[config.mk]
export PLATFORM = ihp-sg13g2
export DESIGN_NAME = sm4_apb_sequencer
export DESIGN_NICKNAME = d
export VERILOG_FILES = /design/src/rtl/sm4_apb_sequencer.sv
export SDC_FILE = /design/constraint.sdc
export NUM_CORES = 1
export LEC_CHECK = 0
export CAP_MARGIN = 20
export CORE_ASPECT_RATIO = 1.2
export CORE_MARGIN = 22
export CORE_UTILIZATION = 30
export CTS_CLUSTER_SIZE = 7
export DETAILED_ROUTE_END_ITERATION = 8
export DONT_BUFFER_PORTS = 1
export GPL_TIMING_DRIVEN = 0
export RECOVER_POWER = 50
export SYNTH_ARGS = -nofsm -noshare
export SYNTH_HDL_FRONTEND = slang
export SYNTH_SLANG_ARGS = --single-unit
[constraint.sdc]
create_clock -name io_mainClk -period 14 [get_ports io_mainClk]
set_input_delay 2.8 -clock io_mainClk [delete_from_list [all_inputs] [get_ports io_mainClk]]
set_output_delay 2.8 -clock io_mainClk [all_outputs]
set_load 0.005 [all_outputs]
[src/rtl/sm4_apb_sequencer.sv]
// sm4_apb_sequencer: autonomous APB initiator for the SM4 peripheral.
// Takes one 128-bit command (encrypt / decrypt / key load), issues the
// register sequence over APB, waits for completion and returns the result.
// Optional feature macro: SM4_SEQ_TIMEOUT_EN bounds the interrupt wait
// to TIMEOUT_CYCLES and reports a timeout through rsp_err.
// KEY_WAIT_CYCLES must be at least 2; the post-transfer gap cycle counts as one.
module sm4_apb_sequencer #(
  parameter logic [11:0] BASE_ADDR       = 12'h000,
  parameter int          KEY_WAIT_CYCLES = 20,
  parameter int          TIMEOUT_CYCLES  = 4096
) (
  input  logic         io_mainClk,
  input  logic         resetCtrl_systemReset,
  input  logic         cmd_valid,
  output logic         cmd_ready,
  input  logic [1:0]   cmd_op,
  input  logic [127:0] cmd_data,
  output logic         rsp_valid,
  input  logic         rsp_ready,
  output logic [127:0] rsp_data,
  output logic         rsp_err,
  output logic [11:0]  io_apb_PADDR,
  output logic         io_apb_PSEL,
  output logic         io_apb_PENABLE,
  output logic         io_apb_PWRITE,
  output logic [31:0]  io_apb_PWDATA,
  input  logic [31:0]  io_apb_PRDATA,
  input  logic         io_apb_PREADY,
  input  logic         io_apb_PSLVERROR,
  input  logic         io_SM4_interrupt
);

  localparam logic [1:0] OP_ENC = 2'b00;
  localparam logic [1:0] OP_DEC = 2'b01;
  localparam logic [1:0] OP_KEY = 2'b10;
  localparam logic [1:0] OP_RSV = 2'b11;

  localparam int CNT_MAX = (KEY_WAIT_CYCLES > TIMEOUT_CYCLES) ? KEY_WAIT_CYCLES : TIMEOUT_CYCLES;
  localparam int CNT_W   = $clog2(CNT_MAX + 1);

  typedef enum logic [2:0] {
    S_IDLE, S_SETUP, S_ACCESS, S_GAP, S_WAIT_IRQ, S_KEY_WAIT, S_RESP
  } state_t;

  state_t         state_q, state_d;
  logic [1:0]     op_q;
  logic [127:0]   data_q;
  logic [3:0]     step_q;       // transfer index: 0..5 writes, 6..9 result reads
  logic [CNT_W-1:0] cnt_q;      // cycles spent in the current state
  logic [127:0]   res_q;
  logic           err_q;
  logic           irq_prev_q;
  logic           ready_en_q;   // keeps cmd_ready low until the first edge after reset

  logic           accept;
  logic           xfer_done;
  logic           irq_rise;
  logic           timeout_hit;
  logic [11:0]    seq_off;
  logic           seq_write;
  logic [31:0]    seq_wdata;

  assign accept    = cmd_valid && cmd_ready;
  assign xfer_done = (state_q == S_ACCESS) && io_apb_PREADY;
  assign irq_rise  = io_SM4_interrupt && !irq_prev_q;

`ifdef SM4_SEQ_TIMEOUT_EN
  assign timeout_hit = (state_q == S_WAIT_IRQ) && !irq_rise &&
                       (cnt_q == CNT_W'(TIMEOUT_CYCLES - 1));
`else
  assign timeout_hit = 1'b0;
`endif

  // Register map walk: address, direction and write data for the current step.
  always_comb begin
    // NOTE: every output of a combinational block gets a default first so no latch is inferred.
    seq_off   = 12'h000;
    seq_write = 1'b0;
    seq_wdata = 32'h0;
    case (step_q)
      4'd0: begin
        seq_off   = 12'h14C;
        seq_write = 1'b1;
        seq_wdata = (op_q == OP_ENC) ? 32'd8 : (op_q == OP_DEC) ? 32'd4 : 32'd0;
      end
      4'd1: begin seq_off = (op_q == OP_KEY) ? 12'h138 : 12'h104; seq_write = 1'b1; seq_wdata = data_q[31:0];   end
      4'd2: begin seq_off = (op_q == OP_KEY) ? 12'h13C : 12'h108; seq_write = 1'b1; seq_wdata = data_q[63:32];  end
      4'd3: begin seq_off = (op_q == OP_KEY) ? 12'h140 : 12'h10C; seq_write = 1'b1; seq_wdata = data_q[95:64];  end
      4'd4: begin seq_off = (op_q == OP_KEY) ? 12'h144 : 12'h110; seq_write = 1'b1; seq_wdata = data_q[127:96]; end
      4'd5: begin seq_off = (op_q == OP_KEY) ? 12'h148 : 12'h114; seq_write = 1'b1; seq_wdata = 32'd1;          end
      4'd6: seq_off = 12'h118;
      4'd7: seq_off = 12'h11C;
      4'd8: seq_off = 12'h120;
      4'd9: seq_off = 12'h124;
      default: ;
    endcase
  end

  // State register.
  always_ff @(posedge io_mainClk or posedge resetCtrl_systemReset) begin
    if (resetCtrl_systemReset) state_q <= S_IDLE;
    else                       state_q <= state_d;
  end

  // Next-state logic: APB transfer phases interleaved with the command sequence.
  always_comb begin
    state_d = state_q;
    case (state_q)
      S_IDLE:     if (accept) state_d = (cmd_op == OP_RSV) ? S_RESP : S_SETUP;
      S_SETUP:    state_d = S_ACCESS;
      S_ACCESS:   if (io_apb_PREADY) state_d = S_GAP;
      S_GAP: begin
        if (step_q == 4'd5)      state_d = (op_q == OP_KEY) ? S_KEY_WAIT : S_WAIT_IRQ;
        else if (step_q == 4'd9) state_d = S_RESP;
        else                     state_d = S_SETUP;
      end
      S_WAIT_IRQ: begin
        if (irq_rise)         state_d = S_SETUP;
        else if (timeout_hit) state_d = S_RESP;
      end
      S_KEY_WAIT: if (cnt_q == CNT_W'(KEY_WAIT_CYCLES - 2)) state_d = S_RESP;
      S_RESP:     if (rsp_ready) state_d = S_IDLE;
      default:    state_d = S_IDLE;
    endcase
  end

  // Outputs decoded from the state; APB address/data are zero while unselected.
  always_comb begin
    cmd_ready      = (state_q == S_IDLE) && ready_en_q;
    io_apb_PSEL    = (state_q == S_SETUP) || (state_q == S_ACCESS);
    io_apb_PENABLE = (state_q == S_ACCESS);
    io_apb_PADDR   = io_apb_PSEL ? (BASE_ADDR + seq_off) : 12'h000;
    io_apb_PWRITE  = io_apb_PSEL && seq_write;
    io_apb_PWDATA  = io_apb_PSEL ? seq_wdata : 32'h0;
    rsp_valid      = (state_q == S_RESP);
    rsp_data       = res_q;
    rsp_err        = err_q;
  end

  // Command capture, step/cycle counters, result and sticky error collection.
  always_ff @(posedge io_mainClk or posedge resetCtrl_systemReset) begin
    if (resetCtrl_systemReset) begin
      op_q       <= OP_ENC;
      data_q     <= '0;
      step_q     <= '0;
      cnt_q      <= '0;
      res_q      <= '0;
      err_q      <= 1'b0;
      irq_prev_q <= 1'b0;
      ready_en_q <= 1'b0;
    end else begin
      // NOTE: sequential state uses non-blocking assignments so every register samples pre-edge values.
      ready_en_q <= 1'b1;
      irq_prev_q <= io_SM4_interrupt;
      cnt_q      <= (state_d != state_q) ? '0 : cnt_q + 1'b1;
      if (accept) begin
        op_q   <= cmd_op;
        data_q <= cmd_data;
        step_q <= '0;
        res_q  <= '0;
        err_q  <= (cmd_op == OP_RSV);
      end
      if (state_q == S_GAP) step_q <= step_q + 4'd1;
      if (xfer_done) begin
        if (io_apb_PSLVERROR) err_q <= 1'b1;
        case (step_q)
          4'd6: res_q[127:96] <= io_apb_PRDATA;
          4'd7: res_q[95:64]  <= io_apb_PRDATA;
          4'd8: res_q[63:32]  <= io_apb_PRDATA;
          4'd9: res_q[31:0]   <= io_apb_PRDATA;
          default: ;
        endcase
      end
      if (timeout_hit) err_q <= 1'b1;
    end
  end

endmodule
==> results of run 1 <==
## flip-flops by register name, indices dropped and copies added, names as in the netlist
name and flops:
step_q 4, rsp_data 128, state_q 3, irq_prev_q 1, op_q 2, rsp_err 1
cnt_q 13, ready_en_q 1, data_q 128
## cell families (layout without fill, tap and decap cells)
logic type,Yosys count,count (layout),synth area share [%]
other,2,7,0.0637
buffers and inverters,140,327,5.78
AND/OR/NAND/NOR,334,334,11.9
multiplexers,129,129,10.3
XOR/XNOR,13,13,0.828
AO/OA/AOI/OAI,253,253,10.7
flip-flops,281,281,60.4
## metal layers
metal	global-route usage, %	part of all wire, %	vias up
Metal5	0	0.13	-
Metal4	0.158	2.9	10
Metal3	13.4	47	248
Metal2	19.1	50	4672
Metal1	-	-	4567
## critical path, cell delays in order (launching register included)
cell and delay [ns]:
dfrbpq_1 0.17, buf_2 0.07, buf_1 0.17, nand2b_1 0.20, nor2_1 0.29, buf_2 0.17, buf_1 0.21, a22oi_1 0.19
nand3_1 0.10, and2_1 0.12
## cell type report
cell class	count	area, um2
clock buffers	58	2630
flip-flops and latches	281	13800
tie cells	7	50.8
fillers	4642	48900
clock inverters	1	5.44
inverters	43	236
plain buffers	97	947
multi-input cells	729	7690
repair buffers	128	929
## power by group through the flow
stage	Clock (mW)	Sequential (mW)	Combinational, mW
2_1_floorplan	0	1.56	0.358
3_3_place_gp	0	1.62	0.475
3_5_place_dp	0	1.60	0.516
4_1_cts	0.872	1.59	0.521
5_1_grt	0.902	1.61	0.562
6_report	0.871	1.59	0.511
## worst max path at each step
stage	startpoint	endpoint	slack [ns]	depth (start not counted)
floorplan	resetCtrl_systemReset	cnt_q[0]	6.25	1
global placement	resetCtrl_systemReset	data_q[30]	4.45	1
detailed placement	cmd_valid	data_q[7]	9.36	8
CTS	step_q[0]	io_apb_PWDATA[3]	9.15	9
global route	step_q[0]	io_apb_PWDATA[3]	9.01	9
finish	step_q[0]	io_apb_PWDATA[3]	9.24	9
## per-stage QoR
stage          std cells  cell area, um2  setup slack (ns)  hold WS, ns  power (mW)
2_1_floorplan       1157           22800              6.25        0.275        1.92
3_3_place_gp        1157           22800              4.45        0.291        2.09
3_5_place_dp        1285           23800              9.36        0.302        2.11
4_1_cts             1344           26400              9.15        0.310        2.98
5_1_grt             1344           26300              9.01        0.322        3.07
6_report            1344           26300              9.24        0.306        2.97
## cell usage after synthesis, types with 3 or more instances
master,number
nand3_1,42
a21o_1,3
nor2b_1,8
a21oi_1,36
nor4_2,3
a221oi_1,3
buf_4,24
nor2_2,12
nand4_1,6
or2_1,5
dfrbpq_1,281
nand2_1,210
xor2_1,7
xnor2_1,6
nand2b_1,10
inv_1,42
buf_8,8
nor3_1,8
a22oi_1,67
nor2_1,14
buf_2,40
o21ai_1,143
buf_1,25
and2_1,9
mux2_1,129
==> flow_summary.toml, run 1 <==
[global_routing]
track_usage_pct = 8.02
grt_pass1_vias = 9650
antenna_found_initial = 0
grt_overflow = 0
grt_max_degree = 9
grt_pass1_wl_um = 89200

[hold_path]
hp-class = "reg -> reg"
hp-start = "rsp_data[49]"
hold_end = "rsp_data[49]"
hold_depth = 2

[clock_tree]
cts.clk_slew.worst_paths_ns = 0.02
htreeDepth = 3
postCtsHoldBufs = 0
clk_latency_ns = 0.28
clock_path_buffers = 3
cts_resized = 0
cts.sinks = 281
clockRootBuffer = "buf_16"
numCtsBuffers = 50
cts_tree = "built"
post-cts-setup-buffer-count = 0

[die]
num_rows = 79
dieArea_um2 = 102000
core_um2 = 75100
n_tap_cell = 0
io_pins = 347
start_util_pct = 30.4
die-width_um = 296
die_h_um = 346

[sta]
drv_slew = 0
relSlewSlack_pct = 85.2
finalSetupViolations = 0
period_share_pct = 34.0
tightest_slew_ns = 0.372
finalClockSkew_ns = 0.00465
max_freq_mhz = 210
rsz0062_at_grt = "no"
drv_fanout = 0
hold_violations = 0
fin_crit_ns = 4.76
setup_tns_ns = 0

[pwr]
p_sw_share_pct = 22.6
p_per_area_nw_per_um2 = 113
power_frac_seq_pct = 53.4
p_leak_nw = 3240
pwr-share-comb_pct = 17.2
clockPowerShare_pct = 29.3
ir_worst_vdd_mv = 1.10
p_sw_mw = 0.671
internal_power_mw = 2.30

[worst_setup_path]
worst-endpoint-required_ns = 11.20
regToRegSetupSlack_ns = 11.54
r2r-end = "data_q[7]"
reg2reg_from = "state_q[2]"
cp-end-kind = "primary output"
crit_type = "reg -> out"
critPathArrivalTime_ns = 1.96
rr_worst_depth = 11
critPathLaunchType = "flop"
crit_fanout = 8

[status]
status = "completed"

[routing]
wl_metal2_um = 31800
drt_wl_total_um = 64000
vias_per_cell = 7.07
drc_errors = 0
vias = 9497
drt_iter0_drc = 630
dr_wl_metal3_um = 30400
wl_metal4_um = 1840
postRouteAntennaNets = 0
detail_route.wl_per_cell_um = 47.7
drt-pass1-iter-count = 4

[synthesis]
synth_top_cell_by_area = "dfrbpq_1"
avgSynthCellArea_um2 = 19.8
synth_cells = 1152
ys.flop_type = "dfrbpq_1"
synth_cell_types = 36
synth.area.top_cells = "dfrbpq_1 (60%), mux2_1 (10%), nand2_1 (6.7%)"
ys_ff_latch = 281
ys_warn_count = 1
synth_seq_area_share_pct = 60.4
syn_area_um2 = 22800
yosys.area.top_type_share_pct = 60.4

[layout]
final_common_cell = "dfrbpq_1"
finalNetCount = 1506
antennaDiodeCount = 0
drive_gt1_share_pct = 9.30
fin_util_pct = 35.0
area_delta_synth_final_pct = 15.2
most-common-layout-cells = "dfrbpq_1 (281), nand2_1 (211), buf_1 (175)"

[placement]
dpl.hpwl_um = 53100
portBuffers = 0
place_congestion = 0.591

[run]
drv_cap = 0
(Power assumes the default switching activity.)
==> inputs of run 2 (changes only) <==
==> constraint.sdc (replaced) <==
create_clock -name io_mainClk -period 4.1 [get_ports io_mainClk]
set_input_delay 0.82 -clock io_mainClk [delete_from_list [all_inputs] [get_ports io_mainClk]]
set_output_delay 0.82 -clock io_mainClk [all_outputs]
set_load 0.005 [all_outputs]
==> flow_summary.toml, run 2 (synthesis gave the netlist of run 1 again) <==
[placement]
portBuffers = 0
place_congestion = 0.596
pre_cts_slack_ns = 1.47
place_inst = 1285
dpl.hpwl_um = 52500
post_dp_cell_area_um2 = 23800

[clock_tree]
cts.sinks = 281
cts.clk_slew.worst_paths_ns = 0.02
post-cts-setup-buffer-count = 0
numCtsBuffers = 50
cts_resized = 0
clock_path_buffers = 3
clockRootBuffer = "buf_16"
htreeDepth = 3
postCtsHoldBufs = 0
cts_tree = "built"
clk_latency_ns = 0.28

[global_routing]
grt_pass1_vias = 9686
antenna_found_initial = 0
grt_pass1_wl_um = 88900
grt_max_degree = 11
track_usage_pct = 8.03
grt_overflow = 0

[die]
n_tap_cell = 0
start_util_pct = 30.4
io_pins = 347
die-width_um = 296
die_h_um = 346
dieArea_um2 = 102000
core_um2 = 75100
num_rows = 79

[routing]
drc_errors = 0
drt_wl_total_um = 64400
drt_iter0_drc = 535
drt-pass1-iter-count = 4
detail_route.wl_per_cell_um = 47.9
vias_per_cell = 7.11
vias = 9568
postRouteAntennaNets = 0

[worst_setup_path]
setup.worst_path.start = "step_q[0]"
max_stage_delay_ns = 0.26
path_common_cell = "buf_1"
critPathLaunchType = "flop"
cp-end-kind = "primary output"
reg2reg_from = "state_q[2]"
path_cells = "buf_1, buf_1, nand2b_1, nor2_1, buf_2, buf_1, a22oi_1, nand3_1, and2_1"
critPathArrivalTime_ns = 1.99
worst-path-stages = 9
cp_slowest_cell = "nor2_1"
crit_buf_inv = 4
worst-endpoint-required_ns = 3.28
critPathTopFamily = "simple AND/OR/NAND/NOR gates"
crit_type = "reg -> out"
rr_worst_depth = 11
crit_fanout = 8

[sta]
drv_slew = 0
max_freq_mhz = 356
finalClockSkew_ns = 0.00453
period_share_pct = 68.5
drv_fanout = 0
fin_crit_ns = 2.81
rsz0062_at_grt = "no"
finalSetupViolations = 0
finalWorstSetupSlack_ns = 1.29
tightest_slew_ns = 0.356
whs_ns = 0.306
relSlewSlack_pct = 85.8
hold_violations = 0

[layout]
fill_cells = 4639
fin_area_um2 = 26300
area_delta_synth_final_pct = 15.2
finalNetCount = 1507
antennaDiodeCount = 0
final_common_cell = "dfrbpq_1"
most-common-layout-cells = "dfrbpq_1 (281), nand2_1 (210), buf_1 (177)"
stdcell_count = 1345
drive_gt1_share_pct = 9.37

[hold_path]
hold_depth = 2
hp-start = "rsp_data[5]"
hp-class = "reg -> reg"

[status]
status = "completed"

[pwr]
ir_worst_vdd_mv = 3.44
p_per_area_nw_per_um2 = 386
p_leak_nw = 3240

[run]
drv_cap = 0
[run 2: per-layer routing]
metal | vias up | global-route usage (%) | routed length (um)
Metal1 | 4557 | - | -
Metal2 | 4775 | 18.8 | 31900
Metal3 | 236 | 13.7 | 30800
Metal4 | 0 | 0.0958 | 1720
Metal5 | - | 0 | 0
[run 2: layout make-up]
| type | count | area, um2 | share of cell area, % |
|---|---|---|---|
| Tie cell | 7 | 50.8 | 0.193 |
| Buffer | 97 | 945 | 3.60 |
| Sequential cell | 281 | 13800 | 52.4 |
| Timing Repair Buffer | 129 | 936 | 3.56 |
| Clock inverter | 1 | 5.44 | 0.0207 |
| Multi-Input combinational cell | 729 | 7700 | 29.3 |
| Inverter | 43 | 236 | 0.898 |
| Clock buffer | 58 | 2630 | 10.0 |
[run 2: path summary, 6_finish.rpt]
kind                               endpoint  slack [ns]
setup / recovery           io_apb_PWDATA[3]        1.29
hold / removal                  rsp_data[5]        0.31
setup reg to reg                data_q[127]        1.53
hold reg to reg                 rsp_data[5]        0.31
max in group asynchronous     rsp_data[122]        1.92
min in group asynchronous      rsp_data[65]        1.08
[run 2: tightest hold or removal path, stage by stage (launching register included)]
cell and delay (ns):
dfrbpq_1 0.18, nand2_1 0.04, o21ai_1 0.05
[run 2: per-stage QoR]
stage	power, mW	utilization [%]	setup TNS (ns)
final	10.1	35.0	0
after global routing	10.5	35.0	0
after CTS	10.2	35.2	0
after detailed placement	7.20	31.6	0
after global placement	7.09	30.4	-64.01
after floorplan	6.51	-	0
[run 2: power by group]
part	internal [mW]	total, mW	switching, mW
Combinational	0.769	1.74	0.974
Sequential	5.01	5.41	0.400
Clock	2.05	2.99	0.936
Total	7.84	10.1	2.31
